### src/rtl/uart_pkg.sv
// Shared UART constants and the receive-core state encoding.
// Latency: n/a (package only).
// Backpressure: n/a (package only).
package uart_pkg;

    localparam int CLK_FREQ_HZ = 100000000;
    localparam int BAUD        = 115200;
    localparam int CLK_PER_BIT = CLK_FREQ_HZ / BAUD;

    typedef enum logic [2:0] {
        IDLE,
        START,
        DATA,
        STOP,
        WAIT_IDLE
    } rx_state_t;

endpackage

### src/rtl/uart_rx_core.sv
// 8N1 UART receive core: 2-flop input synchronizer plus mid-bit sampling state machine.
// Latency: byte_valid pulses CLK_PER_BIT/2 + 9*CLK_PER_BIT cycles after IDLE sees the start bit.
// Backpressure: none; byte_valid is a single-cycle pulse the consumer must take or lose.
module uart_rx_core #(
    parameter int CLK_PER_BIT = uart_pkg::CLK_PER_BIT
) (
    input  logic       clk,
    input  logic       rst,
    input  logic       uart_tx_in,
    output logic [7:0] byte_out,
    output logic       byte_valid,
    output logic       frame_err_pulse
);
    import uart_pkg::*;

    localparam int              CW        = $clog2(CLK_PER_BIT);
    localparam logic [CW-1:0]   HALF_LOAD = CW'(CLK_PER_BIT / 2 - 1);
    localparam logic [CW-1:0]   BIT_LOAD  = CW'(CLK_PER_BIT - 1);

    logic            sync1;
    logic            rxs;
    rx_state_t       state;
    logic [CW-1:0]   cnt;
    logic [2:0]      idx;
    logic [7:0]      shreg;

    // Two-flop synchronizer; both stages reset to the idle (high) line level.
    always_ff @(posedge clk) begin
        if (rst) begin
            sync1 <= 1'b1;
            rxs   <= 1'b1;
        end else begin
            sync1 <= uart_tx_in;
            rxs   <= sync1;
        end
    end

    // Frame state machine: half-bit to start-bit centre, then one full bit per sample.
    always_ff @(posedge clk) begin
        if (rst) begin
            state           <= IDLE;
            cnt             <= '0;
            idx             <= '0;
            shreg           <= '0;
            byte_out        <= '0;
            byte_valid      <= 1'b0;
            frame_err_pulse <= 1'b0;
        end else begin
            byte_valid      <= 1'b0;
            frame_err_pulse <= 1'b0;
            case (state)
                IDLE: begin
                    if (!rxs) begin
                        cnt   <= HALF_LOAD;
                        state <= START;
                    end
                end
                START: begin
                    if (cnt == '0) begin
                        if (!rxs) begin
                            idx   <= '0;
                            cnt   <= BIT_LOAD;
                            state <= DATA;
                        end else begin
                            // Line back high at start-bit centre: a glitch, not a frame.
                            state <= IDLE;
                        end
                    end else begin
                        cnt <= cnt - 1'b1;
                    end
                end
                DATA: begin
                    if (cnt == '0) begin
                        shreg[idx] <= rxs;
                        cnt        <= BIT_LOAD;
                        if (idx == 3'd7) begin
                            state <= STOP;
                        end else begin
                            idx <= idx + 1'b1;
                        end
                    end else begin
                        cnt <= cnt - 1'b1;
                    end
                end
                STOP: begin
                    if (cnt == '0) begin
                        if (rxs) begin
                            byte_out   <= shreg;
                            byte_valid <= 1'b1;
                            state      <= IDLE;
                        end else begin
                            // Bad stop bit: drop the byte and wait out any break.
                            frame_err_pulse <= 1'b1;
                            state           <= WAIT_IDLE;
                        end
                    end else begin
                        cnt <= cnt - 1'b1;
                    end
                end
                WAIT_IDLE: begin
                    if (rxs) begin
                        state <= IDLE;
                    end
                end
                default: state <= IDLE;
            endcase
        end
    end

endmodule

### src/rtl/uart_rx_with_buffer.sv
// UART receiver with a show-ahead byte FIFO and sticky overflow / framing-error flags.
// Latency: a received byte is visible on rx_data/rx_valid one cycle after the core's byte_valid.
// Backpressure: rx_ready pops the head; a byte arriving into a full FIFO without a same-cycle pop is dropped.
module uart_rx_with_buffer #(
    parameter int CLK_PER_BIT = uart_pkg::CLK_PER_BIT,
    parameter int DEPTH       = 16
) (
    input  logic                       clk,
    input  logic                       rst,
    input  logic                       uart_tx_in,
    output logic [7:0]                 rx_data,
    output logic                       rx_valid,
    input  logic                       rx_ready,
    output logic [$clog2(DEPTH+1)-1:0] rx_count,
    output logic                       overflow,
    output logic                       frame_error,
    input  logic                       clear_errors
);
    localparam int PW   = $clog2(DEPTH);
    localparam int CNTW = $clog2(DEPTH + 1);

    logic [7:0]    byte_out;
    logic          byte_valid;
    logic          frame_err_pulse;

    logic [7:0]    mem [DEPTH];
    logic [PW-1:0] wr_ptr;
    logic [PW-1:0] rd_ptr;
    logic          full;
    logic          pop;
    logic          do_push;

    uart_rx_core #(
        .CLK_PER_BIT (CLK_PER_BIT)
    ) u_core (
        .clk             (clk),
        .rst             (rst),
        .uart_tx_in      (uart_tx_in),
        .byte_out        (byte_out),
        .byte_valid      (byte_valid),
        .frame_err_pulse (frame_err_pulse)
    );

    assign rx_valid = (rx_count != '0);
    assign rx_data  = mem[rd_ptr];
    assign full     = (rx_count == CNTW'(DEPTH));
    assign pop      = rx_valid && rx_ready;
    // A pop in the same cycle frees the slot, so a full FIFO can still accept.
    assign do_push  = byte_valid && (!full || pop);

    // FIFO storage, pointers and occupancy.
    always_ff @(posedge clk) begin
        if (rst) begin
            wr_ptr   <= '0;
            rd_ptr   <= '0;
            rx_count <= '0;
            for (int i = 0; i < DEPTH; i++) begin
                mem[i] <= '0;
            end
        end else begin
            if (do_push) begin
                mem[wr_ptr] <= byte_out;
                wr_ptr      <= wr_ptr + PW'(1);
            end
            if (pop) begin
                rd_ptr <= rd_ptr + PW'(1);
            end
            if (do_push && !pop) begin
                rx_count <= rx_count + CNTW'(1);
            end else if (!do_push && pop) begin
                rx_count <= rx_count - CNTW'(1);
            end
        end
    end

    // Sticky error flags; a new event in the clear cycle keeps the flag set.
    always_ff @(posedge clk) begin
        if (rst) begin
            overflow    <= 1'b0;
            frame_error <= 1'b0;
        end else begin
            if (byte_valid && full && !pop) begin
                overflow <= 1'b1;
            end else if (clear_errors) begin
                overflow <= 1'b0;
            end
            if (frame_err_pulse) begin
                frame_error <= 1'b1;
            end else if (clear_errors) begin
                frame_error <= 1'b0;
            end
        end
    end

endmodule
### config.mk
export PLATFORM = asap7
export DESIGN_NAME = uart_rx_with_buffer
export DESIGN_NICKNAME = d
export VERILOG_FILES = /design/src/rtl/uart_pkg.sv /design/src/rtl/uart_rx_core.sv /design/src/rtl/uart_rx_with_buffer.sv
export SDC_FILE = /design/constraint.sdc
export NUM_CORES = 1
export LEC_CHECK = 0
export ABC_AREA = 1
export BUFFER_PORTS_ARGS = -buffer_cell BUFx2_ASAP7_75t_R
export CAP_MARGIN = 30
export CORE_UTILIZATION = 35
export CORNER = BC
export DETAILED_ROUTE_END_ITERATION = 8
export SYNTH_ARGS = -nofsm -noshare
export SYNTH_HDL_FRONTEND = slang
export SYNTH_SLANG_ARGS = --single-unit
### constraint.sdc
# times in ps, capacitances in fF
create_clock -name clk -period 740 [get_ports clk]
set_clock_uncertainty 10 [all_clocks]
set_input_delay 37 -clock clk [delete_from_list [all_inputs] [get_ports clk]]
set_output_delay 37 -clock clk [all_outputs]
set_load 1 [all_outputs]
==> results of run 1 <==
## worst paths after layout
path | start | endpoint | cells past startpoint
worst min-delay path | rst | u_core.cnt[6]$_SDFFE_PP0P_ | 2
worst max-delay path | flop | rx_data[3] | 7
worst max register to register | rx_count[1]$_SDFFE_PP0P_ | rx_count[3]$_SDFFE_PP0P_ | 11
worst min register to register | u_core.sync1$_SDFF_PP1_ | u_core.rxs$_SDFF_PP1_ | 1
## layout make-up
| type | instances | area (µm²) |
|---|---|---|
| inverters | 66 | 3.091 |
| well taps | 138 | 4.024 |
| fillers | 1562 | 218.4 |
| repair buffers | 29 | 2.391 |
| clock buffers | 22 | 5.351 |
| clock inverters | 10 | 2.377 |
| flip-flops and latches | 183 | 53.36 |
| multi-input cells | 565 | 63.15 |
## cell usage in the layout, fill, tap and decap left out, types with 2 or more instances in the layout
cell type	instances
INVx5	2
OAI21x1	47
BUFx3	2
AO21x1	177
CKINVDCx8	3
BUFx10	16
AOI21x1	34
NAND3x1	8
NOR2x1	33
NOR2x2	3
OR4x1	7
BUFx2	26
OAI22x1	128
FAx1	2
NOR3x2	3
CKINVDCx6p67	2
OR2x2	15
NAND2x1	20
INVx2	7
NAND2x2	13
INVx1	58
NAND3x2	3
AND2x2	25
OA21x2	12
XOR2x2	4
AND3x1	24
DFFHQNx1	183
BUFx24	4
## state kept, by name, summed over array words and instances (netlist names), named ones only
| name | count |
|---|---|
| mem | 128 |
| u_core.state | 3 |
| u_core.cnt | 10 |
| u_core.sync1 | 1 |
| overflow | 1 |
| rd_ptr | 4 |
| frame_error | 1 |
| u_core.frame_err_pulse | 1 |
| u_core.rxs | 1 |
| u_core.byte_out | 8 |
| u_core.idx | 3 |
| u_core.byte_valid | 1 |
| wr_ptr | 4 |
| u_core.shreg | 8 |
| rx_count | 5 |
## report_power, final
part	internal, mW	switching [mW]
registers	0.404	0.0299
logic	0.185	0.240
clock network	0.222	0.168
## critical path: stages (launching register included)
cell      delay (ps)
DFFHQNx1         111
INVx1            121
AO21x1            40
AO21x1            16
AO21x1            16
AO21x1            18
OAI21x1            7
BUFx2             15
## routing by layer
layer | wire, µm | track usage, %
M2 | 1150 | 18.55
M3 | 1134 | 12.80
M4 | 171 | 2.136
M5 | 25 | 1.313
M6 | 3 | 0
M7 | 0 | 0
## cell families (layout without fill, tap and decap cells)
kind of cell | count (synthesis) | count (layout) | synth area share, %
buffers and inverters | 132 | 127 | 7.447
AND/OR/NAND/NOR | 157 | 157 | 13.26
AO/OA/AOI/OAI | 401 | 401 | 35.94
XOR/XNOR | 5 | 5 | 0.6370
adder cells (fa/ha/maj) | 2 | 2 | 0.3243
flip-flops | 183 | 183 | 42.39
## repair_timing
action                     in CTS  in global routing
hold endpoints to repair        3                  0
gates resized for setup         0                  0
hold buffers                    6                  0
setup endpoints to repair       0                  0
## per-stage QoR
| stage | instances | util (%) | hold slack, ps |
|---|---|---|---|
| 2_1_floorplan | 880 | - | 20.38 |
| 3_5_place_dp | 975 | 35.66 | 20.89 |
| 6_report | 1013 | 37.98 | 5.687 |
| 5_1_grt | 1013 | 37.98 | 2.707 |
| 4_1_cts | 1013 | 37.98 | 1.471 |
| 3_3_place_gp | 974 | 35.57 | 20.58 |
==> results list, run 1 <==
- Result of the run: finished clean
- Headroom to the max-slew limit came out at 37.46%.
* Number of synthesized register bits: 183
* Nets in the synthesized netlist: 887
- Largest net degree at the start of global routing: 64
- Leakage power: 75.89 nW
* Congestion Overflow GR: 0
- Overall routing resource usage: 7.100%
- The number of antenna diodes in the final layout is 0.
* F_max: 2106 MHz
* Clock transition at the registers of the reported paths: 16 ps
* Maximum root-to-sink buffer count: 2
* Worst Setup End Kind: primary output
- For this run, the number of Yosys warnings is 1.
- Relative to the synthesized area, the layout overhead comes to 6.242%.
* Top cell type by total area after synthesis: DFFHQNx1
* Post-detailed-placement half-perimeter wirelength: 1618 µm
* Most frequent cells after synthesis: 183 x DFFHQNx1, 177 x AO21x1, 128 x OAI22x1
- After technology mapping, the gate count stands at 880.
- Final routed wire length divided by cell count: 2.453 µm
- In the routed design, unresolved DRC markers number 0.
- IR Drop Worst-Case VDD: 2.456 mV
- In this run the count of I/O pins placed on the die edge is 21.
- The cell area that synthesis handed to floorplanning was 125.9 µm².
- For this run, the register share of the synthesized area comes to 42.39%.
- Final number of setup-violating endpoints: 0
* Class of the worst hold path: primary input to flop
- Max-cap check violation count: 0
* Most used standard cell by instance count after synthesis: DFFHQNx1
- The tree is rooted in a BUFx4.
* Power density relative to cell area: 9339 nW/µm²
* Weighted congestion reported at the end of routability-driven placement: 0.5492
* Aggregate routed wire length: 2485 µm
- Number of levels the H-tree was split into: 4
* Post-Route Setup TNS: 0 ps
- Cell area after layout: 133.7 µm²
* Height of the die: 20.96 µm
- Post-CTS setup buffers: 0
- Proportion of netlist area held by the largest area contributor: 42.39%
- X dimension of the die: 20.96 µm
* Core region area: 352.1 µm²
* Post-route worst setup slack: 265.2 ps
- Worst Setup Path Type: flop to primary output
- The number of global-route vias before repair came to 7,135.
* Arrival @ worst endpoint: 428 ps
* First-pass GRT wire length: 3913 µm
* Hold violation count in the final report: 0
* Detailed-router iteration count before antenna repair: 5
- In the post-synthesis netlist, the biggest area contributors are DFFHQNx1 42%, OAI22x1 15%, AO21x1 12%.
- Via count: 7,810
- Count of standard-cell rows: 69
* Total clock sinks: 183
- The count of nets left with antenna violations once routing finished came out at 0.
- Most used DFF post-synth: DFFHQNx1
* Post-placement setup slack: 344.5 ps
- Number of distinct standard cells referenced by the synthesized netlist: 35
- Fin nets: 869
* Period utilisation layout: 64.16%
* Unrepaired setup endpoints after global routing: no
- Initial core utilization: 35.75%
- TritonCTS created 17 clock buffers.
- Syn avg cell area: 0.1431 µm²
* Cell area reported after detailed placement: 125.6 µm²
* Shortest clock period the worst path allows after layout: 474.8 ps
- Clock latency on the worst-skew pair, taken at its later pin, is 65 ps.
- The die covers 439.5 µm².
- In the final layout, the share of cells above drive strength 1 is 17.49%.
* Async set or reset register ratio after synthesis: 0%
- After detailed routing, the number of vias per cell comes to 7.710.
- Final max-slew violation count: 0
- Along the worst path, the maximum fanout reaches 35.
- Critical path required time: 693 ps
- During placement, the flow inserted port buffers numbering 20.
- Clock tree from TritonCTS: built
- Total power: 1.249 mW
- For flop-to-flop paths, the worst setup slack is 433 ps.
- Initial DRC Count: 186
- STA classifies the critical path startpoint as a flop.
- At the pin with the least slew margin, the transition time is 200.1 ps.
Note: power is estimated with default switching activity, not from simulation.
==> run 2, diff against run 1 <==
==> constraint.sdc (replaced) <==
# times in ps, capacitances in fF
create_clock -name clk -period 480 [get_ports clk]
set_clock_uncertainty 10 [all_clocks]
set_input_delay 24 -clock clk [delete_from_list [all_inputs] [get_ports clk]]
set_output_delay 24 -clock clk [all_outputs]
set_load 1 [all_outputs]
==> results list, run 2 (synthesis gave the netlist of run 1 again) <==
- The run finished with clean final reports.
* Largest net degree at the start of global routing: 63 (-1.6%)
* Detailed-router iteration count before antenna repair: 3 (-2)
* Total power: 1.853 mW (+48%)
- The global-route total usage across every layer came to 7.187% (+0.087 points).
- Max-slew headroom: 39.50% (+2.0 points)
* Area of the die: 439.5 µm² (unchanged)
- Share of power burned in the clock network: 28.5% (-2.7 points)
* Final max-slew violation count: 0 (unchanged)
* Number of top-level pins: 21 (unchanged)
- Among all stages on the critical path, the largest delay is contributed by INVx1.
- The leakage power came to 75.34 nW (-0.72%).
* CP Cell Sequence: BUFx3 -> INVx1 -> AO21x1 -> AO21x1 -> AND2x2 -> AO21x1 -> OAI21x1 -> BUFx2
- The count of standard-cell rows is 69 (unchanged).
* IR Drop Worst-Case VDD: 3.916 mV (+59%)
- Comb power frac: 35.7% (+1.7 points)
- F_max: 2595 MHz
- The number of sinks handled by clock tree synthesis was 183 (unchanged).
- Post-detailed-placement half-perimeter wirelength: 1644 µm (+1.7%)
- Number of instances in the placed design: 977 (+0.21%)
* Remaining DRCs: 0 (unchanged)
- Congestion Overflow GR: 0 (unchanged)
* Hold violation count in the final report: 0 (unchanged)
* Cell with the most instances on the worst path: AO21x1
- The power spent charging and discharging nets came to 0.6666 mW (+52%).
- Layout overhead on the synthesized area: 5.744%
- Unrepaired setup endpoints after global routing: no
- The final-layout worst hold slack was 4.580 ps (-1.108 ps).
* Clock Tree Root: BUFx4
* Worst Setup Path Type: flop to primary output
- In this run the worst hold path is classified as primary input to flop.
* Maximum single-stage delay on the critical path: 87 ps (-34 ps)
- The final count of negative-setup-slack endpoints was 0 (unchanged).
* Maximum root-to-sink buffer count: 2 (unchanged)
* Max-cap check violation count: 0 (unchanged)
- The number of design-rule violations left by the first detailed-router iteration is 184 (-1.1%).
* First-pass GRT wire length: 3955 µm (+1.1%)
* Number of levels the H-tree was split into: 4 (unchanged)
- The worst path needs 385.3 ps of the cycle, external delays included.
- Worst-Skew Late Latency: 65 ps (about the same)
- Port buffer count: 20 (unchanged)
- The clock transition at the registers of the reported paths came to 14 ps (-2 ps).
* Weighted congestion reported at the end of routability-driven placement: 0.5472 (-0.36%)
- The number of vias per cell after detailed routing is 7.716 (about the same).
- Power density relative to cell area: 13,920 nW/µm² (+49%)
- The post-route setup TNS is 0 ps (unchanged).
- The number of setup buffers added after CTS came to 0 (unchanged).
- The data required time of the worst path came to 446 ps (-247 ps).
- Antenna fix cells: 0 (unchanged)
* Via count: 7,878 (+0.87%)
- The cell family contributing the most delay on the critical path is buffers and inverters.
- Core region area: 352.1 µm² (unchanged)
- The final net count was 877 (+0.92%).
* Buffers plus inverters on the worst setup path: 3 (+1)
* X dimension of the die: 20.96 µm (unchanged)
- The total clock buffers created by CTS is 17 (unchanged).
* Vias in the first global route: 7,102 (-0.46%)
- TritonCTS built the clock tree.
* Highest-count cells in the layout ignoring fill and taps: 183 x DFFHQNx1, 177 x AO21x1, 128 x OAI22x1, 58 x INVx1, 47 x OAI21x1
- The worst setup path is captured at a primary output.
* Largest register FFs: 128 (unchanged)
- Fraction of final layout cells sized beyond drive strength 1: 18.23% (+0.75 points)
- Remaining number of nets flagged by the antenna check after routing: 0 (unchanged)
* Final routed wire length divided by cell count: 2.475 µm (+0.89%)
- The critical-path maximum fanout was 35 (unchanged).
* Arrival @ worst endpoint: 351 ps (-77 ps)
- The cell internal power dissipation is 1.186 mW (+46%).
- The starting utilization of the core area was 35.75% (unchanged).
- The worst setup path is launched from a flop.
* Aggregate routed wire length: 2527 µm (+1.7%)
* Sw Ratio: 35.97% (+0.92 points)
* Sequential share of power: 35.8% (+1.0 points)
- Final std cells w/o fill: 1,021 (+0.79%)
- The register with the most flip-flops in the final layout is mem.
- Largest registers: mem x128, u_core.cnt x10
- Of the available clock period, the critical path in the final layout requires 80.27%.
* Worst slew pin tran: 193.6 ps (-6.540 ps)
- Height of the die: 20.96 µm (unchanged)
- Leading cell type in the layout, fill and taps excluded: DFFHQNx1
-- run 2: changes by cell type in the layout (fill, tap and decap cells not counted), moves of 2 or more --
cell          before  now
BUFx4f             0    2
BUFx2             26   32
INVx3              1    3
CKINVDCx5p33       1    3
BUFx3              2    4
BUFx24             4    2
CKINVDCx8          3    0
-- run 2: power by group through the flow --
| stage | registers [mW] | clock network [mW] | logic [mW] |
|---|---|---|---|
| after floorplan | 0.673 | 0 | 0.600 |
| after CTS | 0.663 | 0.533 | 0.665 |
| after global placement | 0.683 | 0 | 0.660 |
| after global routing | 0.665 | 0.549 | 0.697 |
| final | 0.662 | 0.528 | 0.662 |
| after detailed placement | 0.683 | 0 | 0.662 |
-- run 2: per-stage QoR --
stage | setup WS [ps] | area [µm²] | util, %
detailed placement | 173.4 | 125.8 | 35.71
global route | 81.34 | 133.1 | 37.81
finish | 94.72 | 133.1 | 37.81
CTS | 103.6 | 133.1 | 37.81
floorplan | 194.2 | 125.9 | -
global placement | 175.2 | 125.4 | 35.62
-- run 2: path summary, 6_finish.rpt --
path | start | end | slack (ps) | cells past startpoint
min | rst | rx_count[3]$_SDFFE_PP0P_ | 5 | 3
max reg2reg | rx_count[0]$_SDFFE_PP0P_ | rx_count[3]$_SDFFE_PP0P_ | 176 | 11
min reg2reg | u_core.sync1$_SDFF_PP1_ | u_core.rxs$_SDFF_PP1_ | 21 | 1
max | flop | rx_data[3] | 95 | 8
-- run 2: what timing repair did --
| item | 4_1_cts | 5_1_grt |
|---|---|---|
| resized for setup | 0 | 0 |
| endpoints found under the hold margin | 22 | 0 |
| hold buffers | 12 | 0 |
| setup endpoints to repair | 0 | 0 |
-- run 2: worst register-to-register path, stage by stage, from the launching register on --
cell      delay, ps
DFFHQNx1         51
AND4x2           39
AOI21x1          16
INVx2            19
NOR2x2           18
FAx1             34
FAx1             24
XNOR2x2          26
AND3x1           19
NOR2x1            7
AO21x1           18
AOI21x1           9
-- run 2: layer usage --
| layer | vias up | wire length, µm | share of wire, % | GRT usage (%) |
|---|---|---|---|---|
| M1 | 3075 | - | - | - |
| M5 | 0 | 26 | 1.0 | 1.369 |
| M7 | - | 0 | 0 | 0 |
| M6 | 0 | 0 | 0 | 0 |
| M3 | 310 | 1170 | 46 | 12.95 |
| M4 | 31 | 162 | 6.4 | 1.939 |
| M2 | 4462 | 1169 | 46 | 18.94 |
-- run 2: cell type report --
type	instances	area [µm²]
timing repair buffer	37	3.003
sequential	183	53.36
tap	138	4.024
clock buffer	21	4.476
clock inverter	11	2.012
inverter	66	3.091
multi-input combinational	565	63.15
fill	1602	219.0
==> run 3, diff against run 2 <==
--- a/config.mk
+++ b/config.mk
@@ -5,7 +5,7 @@
 export SDC_FILE = /design/constraint.sdc
 export NUM_CORES = 1
 export LEC_CHECK = 0
-export ABC_AREA = 1
+export ABC_AREA = 0
 export BUFFER_PORTS_ARGS = -buffer_cell BUFx2_ASAP7_75t_R
 export CAP_MARGIN = 30
 export CORE_UTILIZATION = 35
==> constraint.sdc (replaced) <==
# times in ps, capacitances in fF
create_clock -name clk -period 379 [get_ports clk]
set_clock_uncertainty 10 [all_clocks]
set_input_delay 18.95 -clock clk [delete_from_list [all_inputs] [get_ports clk]]
set_output_delay 18.95 -clock clk [all_outputs]
set_load 1 [all_outputs]
==> results list, run 3 <==
* Vias/cell: 7.813 (+1.3%)
- Clock Tree Root: BUFx4
- The max-slew headroom at the worst pin was 7.794% (-32 points).
* M2 WL: 1237 µm (+5.8%)
- The average wire length per cell after detail routing is 2.340 µm (-5.5%).
- First-pass GRT wire length: 4260 µm (+7.7%)
- The final net count came to 1,021 (+16%).
- The total area of multi-input combinational cells was 68.98 µm² (+9.2%).
- Count of standard-cell rows: 71 (+2.9%)
- By count the netlist is led by 183 x DFFHQNx1, 125 x OR3x1, 113 x OAI21x1.
* Largest family of logic cells by synthesized area: compound AO/OA/AOI/OAI gates
- TritonCTS built the clock tree.
- The number of pins with negative max-slew slack in the final report was 0 (unchanged).
- Synth warnings: 1 (unchanged)
- The starting utilization of the core area is 35.67% (-0.087 points).
- Number of synthesized register bits: 183 (unchanged)
- The share of cells above drive strength 1 was 24.44% (+6.2 points).
- The clock transition at the registers of the reported paths was 14 ps (about the same).
- Timing would allow up to 2943 MHz.
- The data arrival time of the critical path came to 311 ps (-40 ps).
- The H-tree depth came to 4 (unchanged).
* Leading cell type in the layout, fill and taps excluded: DFFHQNx1
- Nets in the synthesized netlist: 1,042 (+17%)
- The floorplan die height was 21.49 µm (+2.5%).
- The global route total overflow was 0 (unchanged).
* Number of top-level pins: 21 (unchanged)
- Wire length on M4: 189 µm (+17%)
* Area of the die: 461.7 µm² (+5.1%)
- Yosys attributes the largest share of cell area to DFFHQNx1 40%, OAI21x1 9.9%, OR3x1 8.2%.
- Result of the run: finished clean
- The transition time at the pin with the least slew margin is 295.1 ps (+101.5 ps).
- Most used DFF post-synth: DFFHQNx1
* Sequential share of power: 38.3% (+2.5 points)
- Of all cell types, the one taking the most synthesized area is DFFHQNx1.
* Vias in the first global route: 8,007 (+13%)
- Layout fillers: 1,711 (+6.8%)
- Class of the worst hold path: primary input to flop
- The flip-flop count of the largest register after layout is 128 (unchanged).
- The placeable core region is 372.7 µm² (+5.8%).
- The register cell area after layout came to 53.38 µm² (about the same).
- Number of distinct standard cells referenced by the synthesized netlist: 32 (-8.6%)
* Largest net degree at the start of global routing: 120 (+90%)
- Critical Path Source Type: flop
* Unrepaired setup endpoints after global routing: no
- Weighted congestion reported at the end of routability-driven placement: 0.5504 (+0.58%)
* Post-placement setup slack: 82.73 ps (-90.62 ps)
* Compound-Gate Fraction of Synth Area: 27.85% (-8.1 points)
- The largest registers in the layout are mem x128, u_core.cnt x10.
- The max capacitance violation total is 0 (unchanged).
- IR Drop Worst-Case VDD: 5.534 mV (+41%)
- The number of buffer cells added on primary ports was 20 (unchanged).
* M3 WL: 1276 µm (+9.1%)
- The critical-path maximum fanout was 47 (+34%).
* Shortest clock period the worst path allows after layout: 339.7 ps
- The worst setup path is captured at a primary output.
- The die extent in x is 21.49 µm (+2.5%).
* Worst-Skew Late Latency: 66 ps (about the same)
- Maximum root-to-sink buffer count: 2 (unchanged)
* Aggregate routed wire length: 2735 µm (+8.2%)
- The overall via count from detail_route was 9,133 (+16%).
* Post-route worst setup slack: 39.26 ps (-55.46 ps)
* Internal portion of total power: 1.444 mW (+22%)
- The average size of a mapped cell came to 0.1284 µm² (-10%).
* Proportion of netlist area held by the largest area contributor: 40.15% (-2.2 points)
- The share of synthesized cell area in and, or, nand and nor gates was 23.01% (+9.8 points).
- The number of sinks handled by clock tree synthesis was 183 (unchanged).
- Leakage power: 89.53 nW (+19%)
- Async set or reset register ratio after synthesis: 0% (unchanged)
* Remaining DRCs: 0 (unchanged)
- The xor-xnor portion of the synthesized cell area is 0.7240% (+0.087 points).
- The number of detailed-routing iterations run before antenna repair was 4 (+1).
- The clock network fraction of design power is 34.2% (+5.7 points).
- Leaving out fill and tap cells, the most frequent cells in the layout are 182 x DFFHQNx1, 125 x OR3x1, 113 x OAI21x1, 98 x INVx1, 97 x NAND2x1.
- Layout overhead on the synthesized area: 5.453%
- Adder-cell share of the synthesized area: 0.3072% (-0.017 points)
- Sequential-to-total area share from yosys stat: 40.15% (-2.2 points)
- Clock buffers created by TritonCTS: 17 (unchanged)
- Initial DRC Count: 202 (+9.8%)
- Period utilisation layout: 89.64%
- The post-route setup TNS is 0 ps (unchanged).
- The remaining antenna violation count after routing came to 0 (unchanged).
- Final number of setup-violating endpoints: 0 (unchanged)
- The HPWL after detailed placement was 1728 µm (+5.1%).
- Most used standard cell by instance count after synthesis: DFFHQNx1
* Antenna fix cells: 0 (unchanged)
- Register name with the most flops: mem
* Worst Setup Path Type: flop to primary output
* Comb power frac: 27.4% (-8.3 points)
- Critical path required time: 350 ps (-96 ps)
- Switching power: 0.6496 mW (-2.5%)
- Power density relative to cell area: 14,940 nW/µm² (+7.3%)
- The global-route total usage across every layer came to 7.253% (+0.066 points).
- Hold violation count in the final report: 0 (unchanged)
- The post-synthesis instance area is 132.9 µm² (+5.6%).
- Sw Ratio: 31.03% (-4.9 points)
* Cell count after synthesis: 1,035 (+18%)
==> run 3: changes by cell type in the layout (fill, tap and decap cells not counted), moves of 6 or more <==
cell / change
NAND2x2: -13
NOR2x1: -23
NAND3x1: -6
AND4x1: +21
INVx2: -7
OR3x1: +125
INVx1: +40
OAI21x1: +66
OA211x2: +78
OA21x2: +39
OAI22x1: -119
AO21x1: -142
NAND2x1: +77
==> run 3: stage by stage <==
step | hold WS, ps | utilization, % | instances | area [µm²] | power (mW)
5_1_grt | 2.022 | 37.61 | 1169 | 140.2 | 2.149
3_5_place_dp | 20.82 | 35.62 | 1122 | 132.7 | 1.395
4_1_cts | 1.462 | 37.61 | 1169 | 140.2 | 2.098
6_report | 4.688 | 37.61 | 1169 | 140.2 | 2.094
2_1_floorplan | 13.50 | - | 1035 | 132.9 | 1.326
3_3_place_gp | 20.65 | 35.62 | 1122 | 132.7 | 1.394
==> run 3: cells by family after synthesis <==
kind of cell	count (synthesis)
xor+xnor	6
buf+inv	178
fa+ha+maj	2
compound gates	328
simple gates	338
flops	183
==> run 3: per-layer routing <==
layer  global-route usage (%)  vias to the layer above  part of all wire [%]
M2                      18.87                     5169                    45
M5                      1.504                        0                   1.1
M4                      1.834                       27                   6.9
M3                      13.32                      389                    47
M7                          0                        -                     0
M1                          -                     3548                     -
M6                          0                        0                     0
==> run 3: what timing repair did <==
action / 4_1_cts / 5_1_grt
endpoints found under the hold margin: 21 / 0
setup buffers: 0 / 0
hold buffers: 15 / 0
gates resized for setup: 0 / 0
==> run 3: final timing paths <==
check | startpoint | slack (ps) | depth (start not counted) | endpoint
max | flop | 39 | 6 | rx_data[1]
min reg2reg | u_core.sync1$_SDFF_PP1_ | 21 | 1 | u_core.rxs$_SDFF_PP1_
min | uart_tx_in | 5 | 6 | u_core.sync1$_SDFF_PP1_
max reg2reg | rx_count[1]$_SDFFE_PP0P_ | 86 | 9 | rx_count[3]$_SDFFE_PP0P_
==> run 3: area by class of cell <==
type | instances | area share [%]
sequential | 183 | 38.08
clock buffer | 23 | 3.755
inverter | 98 | 3.058
timing repair buffer | 40 | 2.174
multi-input combinational | 674 | 49.21
clock inverter | 9 | 0.7594
tap | 142 | 2.954
==> run 3: worst max-delay path, stage by stage, from the launching register on <==
cell and delay [ps]:
DFFHQNx2 56, BUFx3 44, OA211x2 45, OR3x1 23
AND3x1 16, AO21x1 17, BUFx2 15
==> run 3: power groups by stage <==
stage	sequential, mW	clock [mW]	combinational (mW)
after floorplan	0.814	0	0.511
after global placement	0.827	0	0.567
after detailed placement	0.827	0	0.567
after CTS	0.803	0.723	0.572
after global routing	0.804	0.743	0.602
final	0.803	0.717	0.574
